The PDK used here is ASAP7 with modified .lib files: the timing, capacitance and power values were changed, while the .lef, .gds and wire RC files are unchanged. All results below are for the modified .lib, and differ from what the original PDK gives.

==> src/rtl/sift_key_scheduler.sv <==
// Per-frame sequencer for the basis-sifting datapath; compacts sifted bits into KEY_W-bit words.
// Optional `SIFT_STATS_EN adds stat_frames/stat_bits counters.
module sift_key_scheduler #(
    parameter int N        = 80,
    parameter int KEY_W    = 32,
    parameter int SIFT_LAT = 1
) (
    input  logic             clk,
    input  logic             rst_n,
    input  logic             frm_valid,
    output logic             frm_ready,
    input  logic [2*N-1:0]   frm_qubit,
    input  logic [N-1:0]     frm_r_bases,
    input  logic [N-1:0]     frm_s_bases,
    output logic [2*N-1:0]   sift_qubit,
    output logic [N-1:0]     sift_r_bases,
    output logic [N-1:0]     sift_s_bases,
    input  logic [N-1:0]     sift_valid_in,
    input  logic [N-1:0]     sift_key_in,
    input  logic             flush,
    output logic [KEY_W-1:0] key_data,
    output logic             key_valid,
    input  logic             key_ready,
    output logic [5:0]       key_fill,
    output logic             frame_done,
    output logic             busy
`ifdef SIFT_STATS_EN
    ,
    output logic [31:0]      stat_frames,
    output logic [31:0]      stat_bits
`endif
);
    // state | meaning
    // IDLE  | frm_ready high, waiting for a frame
    // LOAD  | frame held on sift_* for the datapath
    // WAIT  | counting down the datapath latency, then snapshot results
    // SCAN  | one snapshot bit per cycle into the accumulator
    // DONE  | frame_done pulse, optional flush of the partial word
    typedef enum logic [2:0] {IDLE, LOAD, WAIT, SCAN, DONE} state_t;

    localparam int IDX_W = $clog2(N);
    localparam int CNT_W = (SIFT_LAT > 1) ? $clog2(SIFT_LAT + 1) : 1;

    state_t             state, state_nxt;
    logic [CNT_W-1:0]   wait_cnt;
    logic [IDX_W-1:0]   idx;
    logic [N-1:0]       snap_valid, snap_key;
    logic [KEY_W-1:0]   acc, acc_ins;
    logic [5:0]         fill;
    logic               flush_seen;

    logic hs, take, word_done, stall, slot_free, flush_emit;

    always_comb begin
        state_nxt  = state;
        hs         = 1'b0;
        take       = 1'b0;
        word_done  = 1'b0;
        stall      = 1'b0;
        flush_emit = 1'b0;
        slot_free  = !key_valid || key_ready;
        acc_ins    = acc | (KEY_W'(snap_key[idx]) << fill);
        case (state)
            IDLE: begin
                hs = frm_valid && frm_ready;
                if (hs) state_nxt = LOAD;
            end
            LOAD: state_nxt = WAIT;
            WAIT: if (wait_cnt == CNT_W'(1)) state_nxt = SCAN;
            SCAN: begin
                take      = snap_valid[idx];
                word_done = take && (fill == 6'(KEY_W - 1));
                // a completing word with the output slot still occupied freezes the scan
                if (word_done && !slot_free) stall = 1'b1;
                else if (idx == IDX_W'(N - 1)) state_nxt = DONE;
            end
            DONE: begin
                if ((flush_seen || flush) && fill != 6'd0) begin
                    flush_emit = slot_free;
                    if (slot_free) state_nxt = IDLE;
                end else begin
                    state_nxt = IDLE;
                end
            end
            default: state_nxt = IDLE;
        endcase
    end

    assign busy = (state != IDLE);

    always_ff @(posedge clk or negedge rst_n) begin
        if (!rst_n) begin
            state        <= IDLE;
            frm_ready    <= 1'b0;
            frame_done   <= 1'b0;
            sift_qubit   <= '0;
            sift_r_bases <= '0;
            sift_s_bases <= '0;
            wait_cnt     <= '0;
            idx          <= '0;
            snap_valid   <= '0;
            snap_key     <= '0;
            acc          <= '0;
            fill         <= '0;
            flush_seen   <= 1'b0;
            key_data     <= '0;
            key_valid    <= 1'b0;
            key_fill     <= '0;
        end else begin
            state      <= state_nxt;
            frm_ready  <= (state_nxt == IDLE);
            frame_done <= (state_nxt == DONE) && (state != DONE);
            if (key_valid && key_ready) key_valid <= 1'b0;
            if (hs) begin
                sift_qubit   <= frm_qubit;
                sift_r_bases <= frm_r_bases;
                sift_s_bases <= frm_s_bases;
                flush_seen   <= flush;
            end else if (state != IDLE && flush) begin
                flush_seen <= 1'b1;
            end
            case (state)
                LOAD: wait_cnt <= CNT_W'(SIFT_LAT);
                WAIT: begin
                    wait_cnt <= wait_cnt - CNT_W'(1);
                    if (wait_cnt == CNT_W'(1)) begin
                        snap_valid <= sift_valid_in;
                        // mask so undefined key bits never enter the accumulator
                        snap_key   <= sift_key_in & sift_valid_in;
                        idx        <= '0;
                    end
                end
                SCAN: if (!stall) begin
                    idx <= idx + IDX_W'(1);
                    if (word_done) begin
                        key_data  <= acc_ins;
                        key_valid <= 1'b1;
                        key_fill  <= 6'(KEY_W);
                        acc       <= '0;
                        fill      <= '0;
                    end else if (take) begin
                        acc  <= acc_ins;
                        fill <= fill + 6'd1;
                    end
                end
                DONE: begin
                    if (flush_emit) begin
                        key_data  <= acc;
                        key_valid <= 1'b1;
                        key_fill  <= fill;
                        acc       <= '0;
                        fill      <= '0;
                    end
                    if (state_nxt == IDLE) flush_seen <= 1'b0;
                end
                default: ;
            endcase
        end
    end

`ifdef SIFT_STATS_EN
    function automatic logic [31:0] popcount(input logic [N-1:0] v);
        logic [31:0] c;
        c = '0;
        for (int i = 0; i < N; i++) c = c + 32'(v[i]);
        return c;
    endfunction

    always_ff @(posedge clk or negedge rst_n) begin
        if (!rst_n) begin
            stat_frames <= '0;
            stat_bits   <= '0;
        end else begin
            if (state_nxt == DONE && state != DONE) stat_frames <= stat_frames + 32'd1;
            if (state == WAIT && wait_cnt == CNT_W'(1))
                stat_bits <= stat_bits + popcount(sift_valid_in);
        end
    end
`endif
endmodule

==> config.mk <==
export PLATFORM = asap7
export DESIGN_NAME = sift_key_scheduler
export DESIGN_NICKNAME = d
export VERILOG_FILES = /design/src/rtl/sift_key_scheduler.sv
export SDC_FILE = /design/constraint.sdc
export NUM_CORES = 1
export LEC_CHECK = 0
export ABC_AREA = 1
export BUFFER_PORTS_ARGS = -buffer_cell BUFx2_ASAP7_75t_R
export CAP_MARGIN = 20
export CORE_ASPECT_RATIO = 0.7
export CORE_MARGIN = 3
export CORE_UTILIZATION = 45
export CORNER = TC
export DETAILED_ROUTE_END_ITERATION = 10
export PLACE_DENSITY_LB_ADDON = 0.1
export SLEW_MARGIN = 5
export SYNTH_ARGS = -nofsm -noshare
export SYNTH_HDL_FRONTEND = slang
export SYNTH_SLANG_ARGS = --single-unit
export TC_NLDM_LIB_FILES = /design/modified/asap7sc7p5t_AO_RVT_TT_nldm_211120.lib /design/modified/asap7sc7p5t_INVBUF_RVT_TT_nldm_220122.lib /design/modified/asap7sc7p5t_OA_RVT_TT_nldm_211120.lib /design/modified/asap7sc7p5t_SIMPLE_RVT_TT_nldm_211120.lib /design/modified/asap7sc7p5t_SEQ_RVT_TT_nldm_220123.lib
==> constraint.sdc <==
# times in ps, capacitances in fF
create_clock -name clk -period 1640 [get_ports clk]
set_clock_uncertainty 10 [all_clocks]
set_input_delay 328 -clock clk [delete_from_list [all_inputs] [get_ports clk]]
set_output_delay 328 -clock clk [all_outputs]
set_load 0.5 [all_outputs]
==> asap7_excerpts/config.mk <==
# From asap7/config.mk (excerpt)
# A value set with ?= is a default, which the design's own settings replace.
export DONT_USE_CELLS          = *x1p*_ASAP7* *xp*_ASAP7*
export DONT_USE_CELLS          += SDF* ICG*
export IO_PLACER_H             ?= M4
export IO_PLACER_V             ?= M5
export MIN_ROUTING_LAYER       ?= M2
export MIN_CLK_ROUTING_LAYER   ?= M4
export MAX_ROUTING_LAYER       ?= M7
==> asap7_excerpts/tech.lef <==
# From asap7/lef/asap7_tech_1x_201209.lef (excerpt)
LAYER M1
  TYPE ROUTING ;
  DIRECTION VERTICAL ;
  PITCH 0.036 ;
  WIDTH 0.018 ;
END M1
LAYER M2
  TYPE ROUTING ;
  DIRECTION HORIZONTAL ;
  WIDTH 0.018 ;
  PITCH 0.045 0.036 ;
END M2
LAYER M3
  TYPE ROUTING ;
  DIRECTION VERTICAL ;
  PITCH 0.036 ;
  WIDTH 0.018 ;
END M3
LAYER M4
  TYPE ROUTING ;
  DIRECTION HORIZONTAL ;
  PITCH 0.048 ;
  WIDTH 0.024 ;
END M4
LAYER M5
  TYPE ROUTING ;
  DIRECTION VERTICAL ;
  PITCH 0.048 ;
  WIDTH 0.024 ;
END M5
LAYER M6
  TYPE ROUTING ;
  DIRECTION HORIZONTAL ;
  PITCH 0.064 ;
  WIDTH 0.032 ;
END M6
LAYER M7
  TYPE ROUTING ;
  DIRECTION VERTICAL ;
  PITCH 0.064 ;
  WIDTH 0.032 ;
  TYPE ROUTING ;
  DIRECTION VERTICAL ;
END M7
# From asap7/lef/asap7sc7p5t_28_R_1x_220121a.lef (excerpt)
SITE asap7sc7p5t
  CLASS CORE ;
  SIZE 0.054 BY 0.270 ;
END asap7sc7p5t
==> asap7_excerpts/setRC.tcl <==
# From asap7/setRC.tcl (excerpt)
# Resistance in kohm and capacitance in fF, per um of wire. Final timing uses extracted values instead.
set_layer_rc -layer M2 -resistance 4.62311E-02 -capacitance 1.84542E-01
set_layer_rc -layer M3 -resistance 3.63251E-02 -capacitance 1.53955E-01
set_layer_rc -layer M4 -resistance 2.03083E-02 -capacitance 1.89434E-01
set_layer_rc -layer M5 -resistance 1.93005E-02 -capacitance 1.71593E-01
set_layer_rc -layer M6 -resistance 1.18619E-02 -capacitance 1.76146E-01
set_layer_rc -layer M7 -resistance 1.25311E-02 -capacitance 1.47030E-01
set_wire_rc -signal -resistance 3.23151E-02 -capacitance 1.73323E-01
set_wire_rc -clock -resistance 5.13971E-02 -capacitance 1.44549E-01
==> asap7_excerpts/modified/cells.lib <==
/* Modified .lib (not the original ASAP7 values) */
/* Excerpt of the modified library that the flow read. It holds, for a selection of cell families,
   the type with the most instances after synthesis of run 1. It also covers part of the worst setup
   path after synthesis of run 1. Some of that path's arcs have their delay table, with only the
   index points near the path's slews and loads. The other tables are samples, cut to their first
   index points. All files have the units and conditions of the first. Other cells, attributes and
   tables are omitted. */
/* /design/modified/asap7sc7p5t_AO_RVT_TT_nldm_211120.lib (modified) */
library (asap7sc7p5t_AO_RVT_TT_nldm_211120) {
  delay_model : table_lookup;
  capacitive_load_unit (1,ff);
  leakage_power_unit : "1pW";
  time_unit : "1ps";
  voltage_unit : "1V";
  nom_voltage : 0.7;
  lu_table_template (delay_template_7x7_x1) {
    variable_1 : input_net_transition;
    variable_2 : total_output_net_capacitance;
  }
  power_lut_template (power_template_7x7_x1) {
    variable_1 : input_transition_time;
    variable_2 : total_output_net_capacitance;
  }
  cell (AO21x1_ASAP7_75t_R) {
    area : 0.08748;
    leakage_power () {
      value : 129.826;
    }
    pin (Y) {
      direction : output;
      function : "(A1 * A2) + (B)";
      timing () {
        related_pin : "A1";
        timing_sense : positive_unate;
        timing_type : combinational;
        cell_rise (delay_template_7x7_x1) {
          index_1 ("5, 10");
          index_2 ("0.72, 1.44");
          values ( \
            "31.1327, 37.2433", \
            "33.2014, 39.309" \
          );
        }
      }
      internal_power () {
        related_pin : "B";
        when : "(!A1 * !A2)";
        rise_power (power_template_7x7_x1) {
          index_1 ("5, 10");
          index_2 ("0.72, 1.44");
          values ( \
            "0.0596325, 0.0620243", \
            "0.0571781, 0.0594348" \
          );
        }
      }
    }
    pin (A1) {
      direction : input;
      capacitance : 0.722832;
    }
    pin (A2) {
      direction : input;
      capacitance : 0.741026;
    }
    pin (B) {
      direction : input;
      capacitance : 0.741958;
    }
  }
}
/* /design/modified/asap7sc7p5t_INVBUF_RVT_TT_nldm_220122.lib (modified) */
library (asap7sc7p5t_INVBUF_RVT_TT_nldm_211120) {
  lu_table_template (delay_template_7x7_x1) {
    variable_1 : input_net_transition;
    variable_2 : total_output_net_capacitance;
  }
  cell (BUFx2_ASAP7_75t_R) {
    area : 0.0729;
    leakage_power () {
      value : 287.859;
    }
    pin (Y) {
      direction : output;
      function : "A";
    }
    pin (A) {
      direction : input;
      capacitance : 0.507565;
    }
  }
  cell (BUFx4f_ASAP7_75t_R) {
    area : 0.11664;
    pin (Y) {
      direction : output;
      function : "A";
      timing () {
        related_pin : "A";
        timing_sense : positive_unate;
        timing_type : combinational;
        cell_fall (delay_template_7x7_x1) {
          index_1 ("20, 40");
          index_2 ("5.76, 11.52, 23.04");
          values ( \
            "35.0201, 42.0505, 55.0704", \
            "43.5823, 50.7457, 63.869" \
          );
        }
      }
    }
    pin (A) {
      direction : input;
      capacitance : 0.95398;
    }
  }
  cell (INVx1_ASAP7_75t_R) {
    area : 0.04374;
    leakage_power () {
      value : 66.5064;
    }
    pin (Y) {
      direction : output;
      function : "!A";
    }
    pin (A) {
      direction : input;
      capacitance : 0.60133;
    }
  }
  cell (INVx5_ASAP7_75t_R) {
    area : 0.10206;
    pin (Y) {
      direction : output;
      function : "!A";
      timing () {
        related_pin : "A";
        timing_sense : negative_unate;
        timing_type : combinational;
        cell_rise (delay_template_7x7_x1) {
          index_1 ("40, 80");
          index_2 ("5.76, 11.52, 23.04");
          values ( \
            "33.5144, 45.9929, 64.6868", \
            "45.4865, 62.8492, 88.0037" \
          );
        }
      }
    }
    pin (A) {
      direction : input;
      capacitance : 2.82027;
    }
  }
}
/* /design/modified/asap7sc7p5t_OA_RVT_TT_nldm_211120.lib (modified) */
library (asap7sc7p5t_OA_RVT_TT_nldm_211120) {
  lu_table_template (delay_template_7x7_x1) {
    variable_1 : input_net_transition;
    variable_2 : total_output_net_capacitance;
  }
  cell (OAI21x1_ASAP7_75t_R) {
    area : 0.11664;
    leakage_power () {
      value : 197.52;
    }
    pin (Y) {
      direction : output;
      function : "(!A1 * !A2) + (!B)";
      timing () {
        related_pin : "A2";
        timing_sense : negative_unate;
        timing_type : combinational;
        cell_rise (delay_template_7x7_x1) {
          index_1 ("20, 40, 80");
          index_2 ("2.88, 5.76");
          values ( \
            "37.484, 55.8423", \
            "45.7696, 64.6075", \
            "58.258, 80.5314" \
          );
        }
      }
    }
    pin (A1) {
      direction : input;
      capacitance : 1.22364;
    }
    pin (A2) {
      direction : input;
      capacitance : 1.04775;
    }
    pin (B) {
      direction : input;
      capacitance : 1.37576;
    }
  }
}
/* /design/modified/asap7sc7p5t_SIMPLE_RVT_TT_nldm_211120.lib (modified) */
library (asap7sc7p5t_SIMPLE_RVT_TT_nldm_211120) {
  lu_table_template (delay_template_7x7_x1) {
    variable_1 : input_net_transition;
    variable_2 : total_output_net_capacitance;
  }
  power_lut_template (power_template_7x7_x1) {
    variable_1 : input_transition_time;
    variable_2 : total_output_net_capacitance;
  }
  cell (AND3x1_ASAP7_75t_R) {
    area : 0.08748;
    leakage_power () {
      value : 121.92;
    }
    pin (Y) {
      direction : output;
      function : "(A * B * C)";
      timing () {
        related_pin : "A";
        timing_sense : positive_unate;
        timing_type : combinational;
        cell_rise (delay_template_7x7_x1) {
          index_1 ("5, 10");
          index_2 ("0.72, 1.44, 2.88");
          values ( \
            "40.3019, 47.2615, 59.1637", \
            "42.6862, 49.7328, 61.4983" \
          );
        }
      }
    }
    pin (A) {
      direction : input;
      capacitance : 0.648731;
    }
    pin (B) {
      direction : input;
      capacitance : 0.608317;
    }
    pin (C) {
      direction : input;
      capacitance : 0.607519;
    }
  }
  cell (NAND2x1_ASAP7_75t_R) {
    area : 0.08748;
    leakage_power () {
      value : 158.75;
    }
    pin (Y) {
      direction : output;
      function : "(!A) + (!B)";
      timing () {
        related_pin : "A";
        timing_sense : negative_unate;
        timing_type : combinational;
        cell_rise (delay_template_7x7_x1) {
          index_1 ("5, 10");
          index_2 ("0.72, 1.44, 2.88");
          values ( \
            "16.6034, 21.3461, 30.5965", \
            "19.348, 24.2464, 33.4659" \
          );
        }
      }
    }
    pin (A) {
      direction : input;
      capacitance : 1.31694;
    }
    pin (B) {
      direction : input;
      capacitance : 1.31714;
    }
  }
  cell (NOR2x1_ASAP7_75t_R) {
    area : 0.08748;
    leakage_power () {
      value : 105.04;
    }
    pin (Y) {
      direction : output;
      function : "(!A * !B)";
      internal_power () {
        related_pin : "B";
        rise_power (power_template_7x7_x1) {
          index_1 ("5, 10, 20");
          index_2 ("0.72, 1.44");
          values ( \
            "0.180184, 0.183715", \
            "0.174472, 0.179905", \
            "0.170549, 0.173445" \
          );
        }
      }
    }
    pin (A) {
      direction : input;
      capacitance : 1.04141;
    }
    pin (B) {
      direction : input;
      capacitance : 1.05787;
    }
  }
  cell (NOR2x2_ASAP7_75t_R) {
    area : 0.1458;
    pin (Y) {
      direction : output;
      function : "(!A * !B)";
      timing () {
        related_pin : "B";
        timing_sense : negative_unate;
        timing_type : combinational;
        cell_rise (delay_template_7x7_x1) {
          index_1 ("10, 20, 40, 80");
          index_2 ("1.44, 2.88, 5.76, 11.52, 23.04");
          values ( \
            "12.1659, 15.8343, 22.939, 36.8149, 64.6285", \
            "15.2867, 19.6923, 26.7989, 40.7836, 68.4206", \
            "19.4619, 25.2097, 34.3773, 48.7541, 76.4823", \
            "24.737, 32.6336, 45.1026, 64.0112, 93.471" \
          );
        }
      }
    }
    pin (A) {
      direction : input;
      capacitance : 2.00802;
    }
    pin (B) {
      direction : input;
      capacitance : 2.13286;
    }
  }
  cell (OR3x1_ASAP7_75t_R) {
    area : 0.08748;
    leakage_power () {
      value : 134.35;
    }
    pin (Y) {
      direction : output;
      function : "(A) + (B) + (C)";
      timing () {
        related_pin : "A";
        timing_sense : positive_unate;
        timing_type : combinational;
        cell_rise (delay_template_7x7_x1) {
          index_1 ("5, 10, 20");
          index_2 ("0.72, 1.44");
          values ( \
            "16.897, 20.7835", \
            "19.0251, 22.9043", \
            "22.6764, 26.565" \
          );
        }
      }
    }
    pin (A) {
      direction : input;
      capacitance : 0.65066;
    }
    pin (B) {
      direction : input;
      capacitance : 0.608368;
    }
    pin (C) {
      direction : input;
      capacitance : 0.608683;
    }
  }
  cell (TIEHIx1_ASAP7_75t_R) {
    area : 0.04374;
    leakage_power () {
      value : 0.990821;
    }
    pin (H) {
      direction : output;
      function : "1";
    }
  }
  cell (XOR2x2_ASAP7_75t_R) {
    area : 0.16038;
    leakage_power () {
      value : 275.189;
    }
    pin (Y) {
      direction : output;
      function : "(A * !B) + (!A * B)";
      timing () {
        related_pin : "A";
        timing_sense : positive_unate;
        timing_type : combinational;
        when : "!B";
        cell_rise (delay_template_7x7_x1) {
          index_1 ("5, 10");
          index_2 ("1.44, 2.88");
          values ( \
            "32.4762, 37.9841", \
            "34.1769, 39.681" \
          );
        }
      }
    }
    pin (A) {
      direction : input;
      capacitance : 1.0958;
    }
    pin (B) {
      direction : input;
      capacitance : 1.15672;
    }
  }
}
/* /design/modified/asap7sc7p5t_SEQ_RVT_TT_nldm_220123.lib (modified) */
library (asap7sc7p5t_SEQ_RVT_TT_nldm_220123) {
  lu_table_template (delay_template_7x7) {
    variable_1 : input_net_transition;
    variable_2 : total_output_net_capacitance;
  }
  power_lut_template (passive_power_template_7x1) {
    variable_1 : input_transition_time;
  }
  cell (DFFASRHQNx1_ASAP7_75t_R) {
    area : 0.37908;
    leakage_power () {
      value : 366.465;
    }
    pin (QN) {
      direction : output;
      function : "IQN";
      timing () {
        related_pin : "CLK";
        timing_sense : non_unate;
        timing_type : rising_edge;
        cell_fall (delay_template_7x7) {
          index_1 ("5, 10");
          index_2 ("1.44, 2.88, 5.76");
          values ( \
            "93.5941, 108.218, 129.839", \
            "96.3712, 111.002, 132.623" \
          );
        }
      }
    }
    pin (CLK) {
      direction : input;
      capacitance : 0.536963;
      internal_power () {
        when : "(!D * !RESETN * !SETN * !QN)";
        rise_power (passive_power_template_7x1) {
          index_1 ("5, 10, 20");
          values ( \
            "0.168219, 0.166388, 0.163314" \
          );
        }
      }
    }
    pin (D) {
      direction : input;
      capacitance : 0.651548;
    }
    pin (RESETN) {
      direction : input;
      capacitance : 0.858156;
    }
    pin (SETN) {
      direction : input;
      capacitance : 1.25216;
    }
    ff (IQN,IQNN) {
      clear : "!SETN";
      clocked_on : "CLK";
      next_state : "!D";
      preset : "!RESETN";
    }
  }
}
The following results are with the modified .lib, not the original.
Word-level counts from Yosys, hierarchy flattened
Index checks and enable logic that the tools add are counted.
{"block": "word_totals", "reg_bits": 571, "input_bits": 485, "output_inout_bits": 362, "elab_cells": 107}
{"block": "op_classes", "addsub": 3, "order_cmp": 1, "eq_ne": 13, "shift": 1, "muxes": 49, "bitwise_logic": 2, "n_reduce_logical": 22}
{"operator": "32-bit two-way mux", "count": 7}
{"operator": "32-bit one-hot mux with 2 select lines", "count": 2}
{"operator": "80-bit bitwise AND", "count": 1}
{"operator": "6-bit two-way mux", "count": 7}
{"operator": "32-bit OR", "count": 1}
{"operator": "1-bit by 6-bit << shifter with 32-bit output", "count": 1}
{"operator": "6-bit one-hot mux with 2 select lines", "count": 2}
{"operator": "3-bit two-way mux", "count": 6}
{"operator": "1-bit two-way mux", "count": 17}
{"operator": "3-bit one-hot mux with 5 select lines", "count": 1}
{"operator": "1-bit binary-select mux with 7-bit select", "count": 2}
{"operator": "7-bit two-way mux", "count": 2}
{"operator": "7-bit one-hot mux with 2 select lines", "count": 1}
{"operator": "7-bit by 8-bit less-than comparator with 1-bit output, second input constant", "count": 1}
{"operator": "2-bit inequality test, second input constant", "count": 4}
{"operator": "4-bit AND reduction", "count": 2}
{"operator": "7-bit by 1-bit adder with 7-bit output, second input constant", "count": 1}
{"operator": "7-bit equality test, second input constant", "count": 1}
{"operator": "1-bit logical AND", "count": 7}
{"operator": "6-bit by 1-bit adder with 6-bit output, second input constant", "count": 1}
{"operator": "3-bit by 2-bit equality test with 1-bit output, second input constant", "count": 2}
{"operator": "3-bit equality test, second input constant", "count": 2}
{"operator": "6-bit by 5-bit equality test with 1-bit output, second input constant", "count": 1}
{"operator": "3-bit logical NOT", "count": 2}
{"operator": "11 further kinds", "count": 17}

Longest topological paths before layout
Gate-level depths: netlist of run 1.
{"block": "logic_depth", "word_depth": 9, "mapped_depth": 20, "ltp_nobuf": 18}

Worst setup path after synthesis of run 1
No wires, ideal clock.
{"block": "synth_path", "path_type": "reg-to-reg", "startpoint": "reg idx[0]", "endpoint": "reg key_data[10]", "setup_ps": 42.6, "t_arrival_ps": 758.7, "t_required_ps": 1587.4, "path_slack_ps": 828.7, "stages_incl_launch_ff": 20, "path_buffers": 4, "synth_period_minus_slack_ps": 811.3, "path_cell_list": "DFFASRHQNx1 BUFx6f BUFx6f BUFx4f NOR2x1 NOR3x1 NOR3x1 NOR3x1 NOR3x1 NOR3x1 NOR2x1 NOR2x1 OAI21x1 NOR2x1 NOR2x2 NOR2x2 INVx5 BUFx12f NOR2x2 NOR2x2"}
{"block": "synth_via", "elab_chain_len": 8, "elab_cells_between_ends": 17, "cone_classes": "eq/ne: 2; shift: 1; mux: 10; bitwise: 1; reduce/logical: 3"}
{"item": "from (decl)", "line_no": "46", "source": "logic [IDX_W-1:0] idx;"}
{"item": "from (signal assigned)", "line_no": "134", "source": "idx <= idx + IDX_W'(1);"}
{"item": "1-bit binary-select mux with 7-bit select", "line_no": "71", "source": "take = snap_valid[idx];"}
{"item": "1-bit two-way mux (not written as such)", "line_no": "71"}
{"item": "1-bit logical AND", "line_no": "72", "source": "word_done = take && (fill == 6'(KEY_W - 1));"}
{"item": "1-bit logical AND", "line_no": "74", "source": "if (word_done && !slot_free) stall = 1'b1;"}
{"item": "1-bit two-way mux", "line_no": "74"}
{"item": "1-bit two-way mux", "line_no": "63", "source": "case (state)"}
{"item": "2-bit inequality test (no source line)"}
{"item": "4-bit AND reduction (no source line)"}
{"item": "to (signal assigned)", "line_no": "136", "source": "key_data <= acc_ins;"}
{"item": "to (decl)", "line_no": "21", "source": "output logic [KEY_W-1:0] key_data,"}
Several ways; a longest one is shown, not always the timed one. The select of a mux whose other input is x is not followed.
A chain may end at the register's enable or synchronous reset.

Worst setup path in the final report of run 1
{"block": "layout_path", "startpoint": "reg idx[1]", "endpoint": "reg key_data[15]"}
Same word-level chain as after synthesis.

Cells and area after synthesis of run 1, for the excerpt's cell types
{"lib_cell": "NOR2x1", "count": 689, "total_area_um2": 60.274}
{"lib_cell": "DFFASRHQNx1", "count": 571, "total_area_um2": 216.455}
{"lib_cell": "INVx1", "count": 538, "total_area_um2": 23.532}
{"lib_cell": "AO21x1", "count": 504, "total_area_um2": 44.090}
{"lib_cell": "BUFx2", "count": 136, "total_area_um2": 9.914}
{"lib_cell": "AND3x1", "count": 85, "total_area_um2": 7.436}
{"lib_cell": "NOR2x2", "count": 63, "total_area_um2": 9.185}
{"lib_cell": "OAI21x1", "count": 59, "total_area_um2": 6.882}
{"lib_cell": "NAND2x1", "count": 23, "total_area_um2": 2.012}
{"lib_cell": "OR3x1", "count": 15, "total_area_um2": 1.312}
{"lib_cell": "BUFx4f", "count": 7, "total_area_um2": 0.816}
{"lib_cell": "XOR2x2", "count": 3, "total_area_um2": 0.481}
{"lib_cell": "INVx5", "count": 2, "total_area_um2": 0.204}
{"lib_cell": "TIEHIx1", "count": 1, "total_area_um2": 0.044}
{"lib_cell": "types not in the excerpt (18)", "count": 198, "total_area_um2": 27.192}
{"lib_cell": "total", "count": 2894, "total_area_um2": 409.829}

Cell delays on the worst setup path before layout of run 1
No wires, ideal clock.
{"block": "synth_launch", "path_type": "reg-to-reg", "launch_clk_at_ps": 0.0}
{"lib_cell": "DFFASRHQNx1", "pins": "CLK -> QN", "edges": "rise -> fall", "input_transition_ps": 0.0, "fanout": 3, "load_fF": 5.61, "cell_delay_ps": 125.9}
{"lib_cell": "BUFx6f", "pins": "A -> Y", "edges": "fall -> fall", "input_transition_ps": 89.3, "fanout": 10, "load_fF": 8.89, "cell_delay_ps": 56.3}
{"lib_cell": "BUFx6f", "pins": "A -> Y", "edges": "fall -> fall", "input_transition_ps": 23.8, "fanout": 10, "load_fF": 10.61, "cell_delay_ps": 37.6}
{"lib_cell": "BUFx4f", "pins": "A -> Y", "edges": "fall -> fall", "input_transition_ps": 22.9, "fanout": 10, "load_fF": 9.08, "cell_delay_ps": 40.3}
{"lib_cell": "NOR2x1", "pins": "A -> Y", "edges": "fall -> rise", "input_transition_ps": 26.9, "fanout": 1, "load_fF": 1.28, "cell_delay_ps": 21.2}
{"lib_cell": "NOR3x1", "pins": "B -> Y", "edges": "rise -> fall", "input_transition_ps": 26.5, "fanout": 1, "load_fF": 1.33, "cell_delay_ps": 24.0}
{"lib_cell": "NOR3x1", "pins": "B -> Y", "edges": "fall -> rise", "input_transition_ps": 29.6, "fanout": 1, "load_fF": 1.28, "cell_delay_ps": 23.8}
{"lib_cell": "NOR3x1", "pins": "B -> Y", "edges": "rise -> fall", "input_transition_ps": 31.8, "fanout": 1, "load_fF": 1.37, "cell_delay_ps": 26.0}
{"lib_cell": "NOR3x1", "pins": "A -> Y", "edges": "fall -> rise", "input_transition_ps": 40.1, "fanout": 1, "load_fF": 1.28, "cell_delay_ps": 24.0}
{"lib_cell": "NOR3x1", "pins": "B -> Y", "edges": "rise -> fall", "input_transition_ps": 32.5, "fanout": 1, "load_fF": 1.06, "cell_delay_ps": 24.7}
{"lib_cell": "NOR2x1", "pins": "B -> Y", "edges": "fall -> rise", "input_transition_ps": 30.3, "fanout": 1, "load_fF": 1.06, "cell_delay_ps": 19.7}
{"lib_cell": "NOR2x1", "pins": "B -> Y", "edges": "rise -> fall", "input_transition_ps": 23.9, "fanout": 2, "load_fF": 2.10, "cell_delay_ps": 22.4}
{"lib_cell": "OAI21x1", "pins": "A2 -> Y", "edges": "fall -> rise", "input_transition_ps": 39.4, "fanout": 3, "load_fF": 3.03, "cell_delay_ps": 46.5}
{"lib_cell": "NOR2x1", "pins": "B -> Y", "edges": "rise -> fall", "input_transition_ps": 62.4, "fanout": 2, "load_fF": 2.77, "cell_delay_ps": 37.6}
{"lib_cell": "NOR2x2", "pins": "B -> Y", "edges": "fall -> rise", "input_transition_ps": 40.7, "fanout": 9, "load_fF": 13.12, "cell_delay_ps": 52.9}
{"lib_cell": "NOR2x2", "pins": "B -> Y", "edges": "rise -> fall", "input_transition_ps": 86.5, "fanout": 9, "load_fF": 7.62, "cell_delay_ps": 50.2}
{"lib_cell": "INVx5", "pins": "A -> Y", "edges": "fall -> rise", "input_transition_ps": 55.7, "fanout": 5, "load_fF": 8.68, "cell_delay_ps": 45.5}
{"lib_cell": "BUFx12f", "pins": "A -> Y", "edges": "rise -> rise", "input_transition_ps": 52.8, "fanout": 10, "load_fF": 21.33, "cell_delay_ps": 45.6}
{"lib_cell": "NOR2x2", "pins": "B -> Y", "edges": "rise -> fall", "input_transition_ps": 30.9, "fanout": 1, "load_fF": 2.13, "cell_delay_ps": 19.2}
{"lib_cell": "NOR2x2", "pins": "B -> Y", "edges": "fall -> rise", "input_transition_ps": 33.9, "fanout": 1, "load_fF": 0.65, "cell_delay_ps": 15.3}
{"block": "synth_path_end", "t_arrival_ps": 758.7, "t_required_ps": 1587.4, "path_slack_ps": 828.7}

The following results are with the modified .lib, not the original.
==> results.txt, run 1 <==
The flow ran to the end, and the final reports show no timing, DRC or antenna violations. The number of global-route vias before repair was 25900. The endpoint of the most critical register-to-register path was key_data[15].

The tools report the normalized max-slew margin as 0.0744. Wire length of the first global-routing pass: 17700 µm. After synthesis the cells add up to 410 µm². The longest clock path from root to sink contains 3 buffers.

Dividing the detail-routed wire length by the instance count gives 2.87 µm. The overall fraction of global-route tracks in use was 0.112; the final-stage net count was 4709. The mean instance size in the synthesized netlist is 0.142 µm².

STA classifies the critical path endpoint as a flip-flop. The post-layout utilization of the core was 0.570. The classification of the worst-slack hold path was flip-flop to flip-flop. Once the clock tree was built, the resizer swapped 0 gates to a different size. The final standard cell count with taps included and fillers excluded is 4479.

From bottom edge to top edge, the die measures 31.2 µm. Data on the critical path is required at its endpoint by 1725 ps. The tools report the final antenna diode count as 0. In this run the most critical hold path is launched from key_fill[1]. Summing all multi-input logic gate instances after layout gives 156 µm². From synthesis to final layout, the design area changed by 24.4%. The hold violation count in the final report is 0. The floorplan die area was 1310 µm²; the share of flip-flops with an asynchronous set or reset after synthesis was 1.00. The placeable core region is 895 µm², and the length of routed M3 wiring is 4940 µm. TritonCTS built the clock tree.

The clock latency on the worst-skew pair is 133 ps, and the worst-case register-to-register setup slack is 332 ps. The wire length the detailed router placed on M2 was 4000 µm. After floorplanning, the core was divided into 92 placement rows.

Across all layers, the routed design uses 29700 vias. After clock tree synthesis, the setup repair step added 0 buffers. The number of buffers added on ports works out to 846. The worst path meets setup with 332 ps of slack.

After clock tree synthesis, the clock-pin slew on the worst setup and hold paths is 23 ps. The number of instances on the worst hold path came out at 1. For the pin with the worst max-slew slack, the measured transition is 296 ps. Number of vias per cell after detailed routing: 6.62. The signal on the critical path passes through BUFx3, INVx5, NAND2x2, BUFx3, NOR2x1, NOR3x1, NOR3x1, NOR2x1, NOR2x1, OR2x2, NOR2x1, NOR2x1, OAI21x1, NOR2x1, NOR2x2, NOR2x2, INVx6, BUFx3, NOR2x2, NOR2x2.

For the post-detailed-placement half-perimeter wirelength, the log shows 10300 µm. For hold timing, the worst endpoint is key_fill[1]. The ratio of final minimum period to clock period is 0.798, and the iteration count of the initial detailed-routing pass is 4. For this design the static power due to leakage is 478 nW. In this run, post-CTS hold repair placed 0 buffers. The largest voltage drop on the vdd net was 1.54 mV. Max-cap violations in this run came to 0.

The I/O pin total was 847; the data arrival time at the worst-slack endpoint was 1393 ps. The run gives 1 as the synthesis warning total. After detailed placement, the design holds a cell count of 4416. The residual antenna-violating net count after detailed routing is 0. The finished cells cover 510 µm². The path depth of the worst reg2reg path is 20. Length of routed M4 wiring: 1970 µm. The tools report the initial core utilization as 0.458. The worst setup path is launched from a flip-flop. The first routing iteration left 776 violations.

On the worst path, the slowest cell contributes a delay of 167 ps. Timing would allow up to 765 MHz. The most used flip-flop cell after synthesis was DFFASRHQNx1_ASAP7_75t_R.

The synthesized netlist contains 32 unique library cells. For this design, the slowest cell found on the critical path is INVx6_ASAP7_75t_R. The H-tree was split into 2 levels. The sequential share of the synthesized area is 0.528, and the final critical path time including I/O delays and setup is 1308 ps. The tools report the start of the worst register-to-register path as idx[1].

Entering global routing, the biggest net connects 95 pins. The number of buffers inserted during clock tree synthesis was 35. The number of clock sinks seen by CTS came out at 571. After detailed routing, the number of remaining DRC violations is 0. Summed over all layers, the global routing overflow is 0. Summed over all layers, the routed wires come to 12800 µm. The share of cells above drive strength 1 works out to 0.252.

The critical path is of the flip-flop to flip-flop type. Setup repair after global routing left no endpoint under its margin. Most prevalent standard cell on the critical path: NOR2x1_ASAP7_75t_R. Across the whole layout, storage elements account for 216 µm².

Setup violations remaining at the end of the flow were counted as 0. The congestion estimate from routability-driven global placement came to 0.596. The die is 42.1 µm wide. In this run the power density over the cells is 3290 nW/µm². The post-synthesis register bit count came out at 571.

The launching element of the worst setup path is idx[1]. Prior to clock tree synthesis, the placed netlist has a worst setup slack of 346 ps. The tools report the root buffer selected by CTS as BUFx8_ASAP7_75t_R. The run gives 0 ps as the total negative slack. The run gives 2894 as the number of standard cells after synthesis.

Fill cells in the final layout number 4950. The number of pins exceeding their max-slew limit in the final report came out at 0. Along the worst path, the maximum fanout reaches 31.

Once placement finished, the instance area stood at 494 µm².
[registers in the layout, summed over array words and instances, names as in the netlist, 3 cells and up]
signal	count
sift_qubit	160
acc	32
sift_r_bases	80
idx	7
fill	6
state	3
sift_s_bases	80
key_fill	6
key_data	32
snap_key	80
snap_valid	80
[per-layer routing]
metal | vias up | track usage | part of all wire
M2 | 16000 | 0.216 | 0.31
M6 | 0 | 0 | 0
M4 | 729 | 0.0749 | 0.15
M3 | 2052 | 0.181 | 0.38
M5 | 8 | 0.0958 | 0.15
M7 | - | 0 | 0
M1 | 10900 | - | -
[through the flow]
step / hold slack [ps] / power, mW
2_1_floorplan: 84.2 / 1.17
3_3_place_gp: 87.8 / 1.42
3_5_place_dp: 87.1 / 1.42
4_1_cts: 88.4 / 1.69
5_1_grt: 91.8 / 1.76
6_report: 88.6 / 1.68
[synth_stat cells (2+ instances only)]
cell type	count	area share
OA211x2_ASAP7_75t_R	3	0.00085
BUFx6f_ASAP7_75t_R	6	0.0021
NOR2x2_ASAP7_75t_R	63	0.022
BUFx3_ASAP7_75t_R	10	0.0021
OAI21x1_ASAP7_75t_R	59	0.017
BUFx4f_ASAP7_75t_R	7	0.0020
OR2x2_ASAP7_75t_R	5	0.0011
AND3x1_ASAP7_75t_R	85	0.018
NAND2x1_ASAP7_75t_R	23	0.0049
BUFx2_ASAP7_75t_R	136	0.024
NAND2x2_ASAP7_75t_R	2	0.00071
NOR2x1_ASAP7_75t_R	689	0.15
OA21x2_ASAP7_75t_R	19	0.0047
BUFx12f_ASAP7_75t_R	3	0.0019
OR4x1_ASAP7_75t_R	14	0.0035
XOR2x2_ASAP7_75t_R	3	0.0012
OAI22x1_ASAP7_75t_R	6	0.0021
INVx5_ASAP7_75t_R	2	0.00050
OR3x1_ASAP7_75t_R	15	0.0032
AO21x1_ASAP7_75t_R	504	0.11
NOR3x1_ASAP7_75t_R	103	0.040
DFFASRHQNx1_ASAP7_75t_R	571	0.53
AOI221x1_ASAP7_75t_R	2	0.0010
AND2x2_ASAP7_75t_R	19	0.0041
INVx1_ASAP7_75t_R	538	0.057
[worst max-delay path: cells and delay by family, from the launching register on]
family	cells	cell delay (ps)
AOI/OAI and AO/OA	1	54
DFF	1	91
buffers and inverters	5	515
and+or+nand+nor	14	546
[cell usage in the layout, fill, tap and decap left out]
| cell | count |
|---|---|
| BUFx2_ASAP7_75t_R | 845 |
| NOR2x1_ASAP7_75t_R | 688 |
| DFFASRHQNx1_ASAP7_75t_R | 571 |
| TIEHIx1_ASAP7_75t_R | 571 |
| INVx1_ASAP7_75t_R | 536 |
| AO21x1_ASAP7_75t_R | 504 |
| NOR3x1_ASAP7_75t_R | 103 |
| AND3x1_ASAP7_75t_R | 85 |
| NOR2x2_ASAP7_75t_R | 64 |
| OAI21x1_ASAP7_75t_R | 59 |
| BUFx16f_ASAP7_75t_R | 38 |
| NAND2x1_ASAP7_75t_R | 23 |
| BUFx3_ASAP7_75t_R | 23 |
| AND2x2_ASAP7_75t_R | 19 |
| OA21x2_ASAP7_75t_R | 19 |
| BUFx6f_ASAP7_75t_R | 18 |
| OR3x1_ASAP7_75t_R | 15 |
| OR4x1_ASAP7_75t_R | 14 |
| INVx3_ASAP7_75t_R | 11 |
| OAI22x1_ASAP7_75t_R | 6 |
| BUFx8_ASAP7_75t_R | 6 |
| OR2x2_ASAP7_75t_R | 5 |
| BUFx4_ASAP7_75t_R | 5 |
| INVx5_ASAP7_75t_R | 3 |
| OA211x2_ASAP7_75t_R | 3 |
| XOR2x2_ASAP7_75t_R | 3 |
| NAND2x2_ASAP7_75t_R | 2 |
| AOI221x1_ASAP7_75t_R | 2 |
| BUFx24_ASAP7_75t_R | 2 |
| INVx2_ASAP7_75t_R | 1 |
| OA221x2_ASAP7_75t_R | 1 |
| INVx4_ASAP7_75t_R | 1 |
| INVx6_ASAP7_75t_R | 1 |
| AOI211x1_ASAP7_75t_R | 1 |
[final cells by class]
type / count / area share
clock buffer: 51 / 0.0275
tie: 571 / 0.0490
inverter: 543 / 0.0472
clock inverter: 10 / 0.00143
tap: 231 / 0.0132
timing repair buffer: 886 / 0.131
multi-input combinational: 1616 / 0.306
sequential: 571 / 0.425
[worst max path at each step]
stage	endpoint	slack, ps	cells after the start
final	key_data[15]	332	20
after global routing	key_data[15]	280	20
after CTS	key_data[16]	340	20
after detailed placement	key_data[16]	346	20
after global placement	key_data[16]	351	20
after floorplan	key_data[10]	829	19
[power breakdown]
group / internal (mW) / switching [mW]
clock network: 0.104 / 0.162
logic: 0.308 / 0.538
registers: 0.424 / 0.140
[cells by family (layout without fill, tap and decap cells)]
kind of cell	Yosys count	in the layout	synth area share
XOR/XNOR	3	3	0.00117
AND/OR/NAND/NOR	1018	1018	0.245
other	1	571	0.000107
AO/OA/AOI/OAI	595	595	0.134
buffers and inverters	706	1490	0.0911
flip-flops	571	571	0.528
No activity file was read; power rests on OpenSTA's default activity.
==> run 2, diff against run 1 <==
==> constraint.sdc (replaced) <==
# times in ps, capacitances in fF
create_clock -name clk -period 1140 [get_ports clk]
set_clock_uncertainty 10 [all_clocks]
set_input_delay 228 -clock clk [delete_from_list [all_inputs] [get_ports clk]]
set_output_delay 228 -clock clk [all_outputs]
set_load 0.5 [all_outputs]
The following results are with the modified .lib, not the original.
==> run 2 against run 1 <==
Effect of this change:
- via count shrank 0.13%
- wire length grew 0.36%
- hold slack lost 8.0 ps
- clock power grew 45%
- fmax grew 25%
- first-iteration DRC count shrank 5.9%
- flip-flop and latch count is the same
- core utilization grew 0.054 points
- largest power group unchanged
==> results.txt, run 2 (synthesis gave the netlist of run 1 again) <==
The run finished with clean final reports. The logs give 5067 (+2.4%) for the count of filler cells inserted in the layout and 0.0464 (-0.0281) for the normalized max-slew margin. The run gives 1237 ps (-489 ps) as the required time reported for the critical path endpoint. Final antenna diode count: 0 (unchanged).

The critical path goes through BUFx6f, AND2x2, NOR3x1, NOR3x1, NOR3x1, NOR2x1, NOR2x1, OR2x2, NOR2x1, NOR2x1, OAI21x1, NAND2x1, NAND2x2, BUFx6f, NOR2x1, NOR2x1, NOR2x1. The tools report the reported net switching power as 1.21 mW (+44%). The number of vias per cell after detailed routing works out to 6.60 (-0.29%).

The logs give 0.113 (+0.000833) for the overall fraction of global-route tracks in use and 0 (unchanged) for the hold violation count in the final report. STA classifies the critical path startpoint as a flip-flop. The standard cell with the maximum stage delay on the critical path was DFFASRHQNx1_ASAP7_75t_R. The number of pins exceeding their max-slew limit in the final report came out at 0 (unchanged). The critical path class is flip-flop to flip-flop. The wire length of the first global-routing pass came out at 17900 µm (+0.73%). The number of hold buffers added after cts is 0 (unchanged). The iteration count of the initial detailed-routing pass is 4 (unchanged), and the post-placement setup slack is 136 ps (-210 ps). The floorplan die area was 1310 µm² (unchanged); the longest individual stage delay on the worst path was 160 ps (-7 ps). Setup repair after global routing left no endpoint under its margin. The number of remaining DRC errors was 0 (unchanged); the share of cells above drive strength 1 was 0.253 (+0.00123).

The final critical path time including I/O delays and setup was 1042 ps (-266 ps); the horizontal die dimension was 42.1 µm (unchanged). Height of the die: 31.2 µm (unchanged). The total of endpoints with negative setup slack in the final report was 0 (unchanged). The M3 track demand over resource in global routing came out at 0.189 (+0.00756). In the layout the commonest cells are BUFx2_ASAP7_75t_R, NOR2x1_ASAP7_75t_R, DFFASRHQNx1_ASAP7_75t_R, TIEHIx1_ASAP7_75t_R, INVx1_ASAP7_75t_R.

The global routing stage identified its most utilized layer as M2. Leakage power: 479 nW (+0.19%). The global routing M2 resource utilization is 0.215 (-0.000614). STA classifies the critical path endpoint as a flip-flop. Start of the worst register-to-register path: idx[0]. The number of buffers inserted by post-CTS setup repair is 0 (unchanged), and the instance count after placement with tap cells included is 4424 (+0.18%).

The path depth of the worst reg2reg path is 17 (-15%). The flip-flop count of the largest register, all copies and words added is 160 (unchanged). TritonCTS built the clock tree.

The placeable core region is 895 µm² (unchanged), and the pin slew with the least headroom to its limit is 305 ps (+8.98 ps). The number of global-route vias before repair was 26400 (+2.0%). The register with the most flip-flops in the final layout is sift_qubit. The number of clock sinks seen by CTS was 571 (unchanged); the largest fanout of any net on the critical path was 63 (+100%). Launching element of the worst setup path: idx[0]. Number of vias after detailed routing: 29600 (-0.13%). The worst-case setup margin in the final layout is 97.6 ps (-234 ps). The largest voltage drop on the vdd net came out at 1.98 mV (+28%).

The tightest min-delay check is of the input port to asynchronous set/reset pin type. The tools report the cell-internal power as 1.20 mW (+43%). The DRC marker count from the first detailed-route iteration was 730 (-5.9%); the CTS H-tree depth was 2 (unchanged). The number of buffers added on ports is 846 (unchanged).

The area overhead of the layout relative to synthesis is 24.5% (about the same). The run gives 4715 (+0.13%) as the final-stage net count. The ratio of final minimum period to clock period was 0.914 (+0.117).

The run gives 92 (unchanged) as the row count. The total power divided by cell area was 4720 nW/µm² (+44%). The maximum buffer depth of the clock tree is 3 (unchanged), and the number of buffers inserted during clock tree synthesis is 35 (unchanged). The total negative slack was 0 ps (unchanged).

The most prevalent standard cell on the critical path is NOR2x1_ASAP7_75t_R. The overall overflow remaining after global route was 0 (unchanged); the clock latency on the worst-skew pair was 132 ps (about the same). The initial core utilization is 0.458 (unchanged), and the post-layout utilization of the core is 0.570 (about the same). The placer's final routability congestion estimate was 0.595 (-0.13%). The data arrival time at the worst-slack endpoint is 1139 ps (-254 ps). The logs give 0 (unchanged) for the residual antenna-violating net count after detailed routing and 0 (unchanged) for the number of max-cap violations. The logs give 88 (-7.4%) for the maximum number of pins on one net before global-route repair and 4486 (+0.16%) for the final standard cell count with taps included and fillers excluded.

Clock slew seen by the registers of the worst setup and hold paths: 24 ps (about the same). The commonest non-fill, non-tap cell in the layout was BUFx2_ASAP7_75t_R. For the fraction of power consumed by sequential logic, the log shows 0.338 (+0.002). The total chip power is 2.41 mW (+44%), and the post-cts resize count is 0 (unchanged).

For the part of the power in combinational logic, the log shows 0.502 (-0.003). Clock tree synthesis selected as its root buffer the cell BUFx8_ASAP7_75t_R. The I/O pin total was 847 (unchanged). The share of total power consumed by net switching works out to 0.502 (+0.00147). The run gives 959 MHz (+25%) as the achievable clock frequency. The run gives 0.160 (about the same) as the clock share of power. The logs give 10400 µm (+0.89%) for the post-detailed-placement half-perimeter wirelength and 12900 µm (+0.36%) for the routed wire length. The tools report the M4 routing resource usage after global routing as 0.0743 (-0.000550). The per-cell routed wire length is 2.87 µm (+0.20%).
run 2: per-stage QoR:
stage | instance area, µm² | hold WS (ps)
2_1_floorplan | 435 | 84.2
3_3_place_gp | 495 | 87.1
3_5_place_dp | 495 | 87.2
4_1_cts | 510 | 78.7
5_1_grt | 510 | 73.7
6_report | 510 | 80.6
run 2: critical path: cells and delay by family (launching register included):
family / cells / cell delay [ps]
flip-flops: 1 / 160
AND/OR/NAND/NOR: 14 / 551
buffers and inverters: 2 / 168
AO/OA/AOI/OAI: 1 / 54
run 2: power groups by stage:
stage / clock network [mW] / logic [mW] / registers [mW]
floorplan: 0 / 0.900 / 0.788
global placement: 0 / 1.22 / 0.822
detailed placement: 0 / 1.23 / 0.821
CTS: 0.391 / 1.23 / 0.815
global route: 0.408 / 1.30 / 0.832
finish: 0.385 / 1.21 / 0.815
run 2: final cells by class:
| class | count | area [µm²] | share of cell area |
|---|---|---|---|
| sequential | 571 | 216 | 0.424 |
| multi-input combinational | 1616 | 156 | 0.306 |
| timing repair buffer | 892 | 67.1 | 0.131 |
| tie | 571 | 25.0 | 0.0489 |
| inverter | 543 | 24.1 | 0.0472 |
| clock buffer | 53 | 14.0 | 0.0274 |
| tap | 231 | 6.74 | 0.0132 |
| clock inverter | 9 | 0.991 | 0.00194 |
run 2: path summary, 6_finish.rpt:
kind / slack, ps / to
hold / removal: 81 / sift_qubit[104]
hold reg to reg: 86 / key_fill[0]
min in group clk: 86 / key_fill[0]
max in group asynchronous: 706 / sift_qubit[23]
setup reg to reg: 98 / acc[18]
setup / recovery: 98 / acc[18]
run 2: routing by layer:
metal | vias to the layer above | share of wire | wire [µm]
M1 | 10900 | - | -
M2 | 16000 | 0.31 | 3980
M3 | 1985 | 0.40 | 5100
M4 | 697 | 0.15 | 1950
M5 | 12 | 0.14 | 1830
M6 | 10 | 0.0029 | 38
M7 | - | 0 | 0
==> run 3, diff against run 2 <==
--- a/config.mk
+++ b/config.mk
@@ -13,6 +13,7 @@
 export CORE_UTILIZATION = 45
 export CORNER = TC
 export DETAILED_ROUTE_END_ITERATION = 10
+export MAX_ROUTING_LAYER = M5
 export PLACE_DENSITY_LB_ADDON = 0.1
 export SLEW_MARGIN = 5
 export SYNTH_ARGS = -nofsm -noshare
The following results are with the modified .lib, not the original.
==> run 3 against run 2 <==
Effect of this change:
- critical path depth up 1
- count of clock-buffer cells in the layout down 1
- worst setup slack worse by 4.1 ps
- power down 0.22%
- die area unchanged
- sequential power about the same
- wire length up 0.13%
- first-iteration DRC count up 3.7%
- final cell count about the same
- via count up 0.57%
- critical path type unchanged
- critical endpoint is now key_data[23]
==> results.txt, run 3 (synthesis gave the netlist of run 1 again) <==
The flow ran to the end, and the final reports show no timing, DRC or antenna violations. The horizontal die dimension was 42.1 µm (unchanged); the post-detailed-placement half-perimeter wirelength was 10500 µm (+0.27%). The standard cell with the maximum stage delay on the critical path is DFFASRHQNx1_ASAP7_75t_R. The run gives 1227 ps (-10 ps) as the required time reported for the critical path endpoint. The post-layout utilization of the core was 0.570 (-0.000586); the ratio of final minimum period to clock period was 0.918 (+0.00358). The height of the die is 31.2 µm (unchanged), and the maximum buffer depth of the clock tree is 3 (unchanged).

The tools report the final standard cell count with taps included and fillers excluded as 4487 (+0.022%). The instance count after placement with tap cells included is 4427 (+0.068%), and the path depth of the worst reg2reg path is 18 (+1). The logs give 26100 (-1.1%) for the number of global-route vias before repair and 0.458 (unchanged) for the initial core utilization. For the placeable core region, the log shows 895 µm² (unchanged). The library cells used most frequently in the layout, excluding fill and tap cells, are BUFx2_ASAP7_75t_R, NOR2x1_ASAP7_75t_R, DFFASRHQNx1_ASAP7_75t_R, TIEHIx1_ASAP7_75t_R, INVx1_ASAP7_75t_R. The area overhead of the layout relative to synthesis is 24.4%, and the residual antenna-violating net count after detailed routing is 0 (unchanged). For the overall overflow remaining after global route, the log shows 0 (unchanged). The run gives 17900 µm (+0.23%) as the wire length of the first global-routing pass.

The tools report the CTS H-tree depth as 2 (unchanged). The leakage power is 478 nW (-0.15%), and the number of vias after detailed routing is 29800 (+0.57%). For the I/O pin total, the log shows 847 (unchanged). For the floorplan die area, the log shows 1310 µm² (unchanged).

Setup repair after global routing left no endpoint under its margin. The tree is rooted in a BUFx8_ASAP7_75t_R. The signal on the critical path passes through BUFx3, AND2x2, NOR3x1, NOR3x1, NOR3x1, NOR2x1, NOR2x1, OR2x2, NOR2x1, NOR2x1, OAI21x1, NOR2x1, NOR2x2, NOR2x2, INVx6, BUFx3, NOR2x2, NOR2x2. Number of clock sinks seen by CTS: 571 (unchanged). The maximum number of pins on one net before global-route repair was 85 (-3.4%); the achievable clock frequency was 956 MHz (-0.39%). The longest individual stage delay on the worst path was 158 ps (-2 ps); the DRC marker count from the first detailed-route iteration was 757 (+3.7%). For the final-stage net count, the log shows 4717 (+0.042%). The element type at the critical path start is a flip-flop. Counting flops per register, the top entry is sift_qubit.

The largest voltage drop on the vdd net was 2.28 mV (+15%). Number of max-cap violations: 0 (unchanged). The number of buffers added on ports is 846 (unchanged).

The total power divided by cell area was 4720 nW/µm² (-0.12%). The routed wire length is 12900 µm (+0.13%), and the largest fanout of any net on the critical path is 47 (-25%). For the overall fraction of global-route tracks in use, the log shows 0.147 (+0.0338). By instance count, the cell type seen most on the critical path is NOR2x1_ASAP7_75t_R. The worst setup path is captured at a flip-flop. The iteration count of the initial detailed-routing pass is 4 (unchanged). The endpoint of the most critical register-to-register path was key_data[23]. For the placer's final routability congestion estimate, the log shows 0.654 (+9.9%).

The logs give 0 (unchanged) for the number of hold buffers added after cts and 0 (unchanged) for the number of buffers inserted by post-CTS setup repair. The clock slew seen by the registers of the worst setup and hold paths is 24 ps (about the same). In this run the worst hold path is classified as input port to asynchronous set/reset pin. For the number of buffers inserted during clock tree synthesis, the log shows 34 (-2.9%). Critical path class: flip-flop to flip-flop. Row count: 92 (unchanged). The normalized max-slew margin was 0.0574 (+0.0110); the total negative slack was 0 ps (unchanged). The count of filler cells inserted in the layout was 5155 (+1.7%); the number of vias per cell after detailed routing was 6.64 (+0.54%). The pin slew with the least headroom to its limit was 302 ps (-3.52 ps).

The hold violation count in the final report came out at 0 (unchanged). The per-cell routed wire length came out at 2.88 µm (+0.11%). The tools report the clock latency on the worst-skew pair as 135 ps (+3 ps). The share of cells above drive strength 1 is 0.253 (about the same), and the final critical path time including I/O delays and setup is 1046 ps (+4.08 ps). The total of endpoints with negative setup slack in the final report was 0 (unchanged).

The post-cts resize count was 0 (unchanged). The startpoint identified for the worst register-to-register timing path is idx[0]. The library cell used most frequently in the layout, excluding fill and tap cells, is BUFx2_ASAP7_75t_R. The number of pins exceeding their max-slew limit in the final report came out at 0 (unchanged). The final antenna diode count is 0 (unchanged), and the flip-flop count of the largest register, all copies and words added is 160 (unchanged).

TritonCTS built the clock tree. The data arrival time at the worst-slack endpoint was 1133 ps (-6 ps); the number of remaining DRC errors was 0 (unchanged). The worst-case register-to-register setup slack was 94 ps (-4 ps).
==> run 3: cell types whose count changed in the layout (fill, tap and decap cells not counted), sizes merged <==
cell,before,now
BUF,945,947
CKINVDC,1,0
==> run 3: area by class of cell <==
| cell class | instances | area [µm²] | share of cell area |
|---|---|---|---|
| Clock inverter | 8 | 0.671 | 0.00132 |
| Clock buffer | 52 | 13.6 | 0.0267 |
| Sequential cell | 571 | 216 | 0.425 |
| Tap cell | 231 | 6.74 | 0.0132 |
| Inverter | 543 | 24.1 | 0.0472 |
| Multi-Input combinational cell | 1616 | 156 | 0.306 |
| Timing Repair Buffer | 895 | 67.3 | 0.132 |
| Tie cell | 571 | 25.0 | 0.0490 |
==> run 3: worst max-delay path, delay by kind of cell, from the launching register on <==
kind | cells | cell delay [ps]
simple gates | 14 | 490
buf+inv | 3 | 256
flops | 1 | 158
compound gates | 1 | 54
==> run 3: through the flow <==
stage,area [µm²],hold slack (ps),power [mW],setup WS [ps]
after floorplan,435,84.2,1.69,329
after global placement,496,87.5,2.04,123
after detailed placement,496,87.5,2.05,106
after CTS,510,77.8,2.43,102
after global routing,510,61.7,2.53,51.6
final,510,69.7,2.41,93.5
==> run 3: worst max-delay path by stage <==
| stage | from | endpoint | slack [ps] |
|---|---|---|---|
| 2_1_floorplan | idx[0] | key_data[10] | 329 |
| 3_5_place_dp | idx[0] | key_data[23] | 106 |
| 4_1_cts | idx[0] | key_data[23] | 102 |
| 5_1_grt | idx[0] | key_data[23] | 52 |
| 6_report | idx[0] | key_data[23] | 94 |
| 3_3_place_gp | idx[0] | key_data[23] | 123 |
==> run 3: report_power, final <==
part	switching, mW	leakage, nW	internal (mW)
clock	0.231	45.4	0.144
combinational	0.773	309	0.440
sequential	0.207	124	0.610
total	1.21	478	1.19
==> run 3: routing by layer <==
metal | wire [µm] | track usage
M7 | 0 | -
M3 | 5540 | 0.208
M6 | 0 | -
M5 | 1410 | 0.0673
M4 | 1670 | 0.0598
M2 | 4280 | 0.227
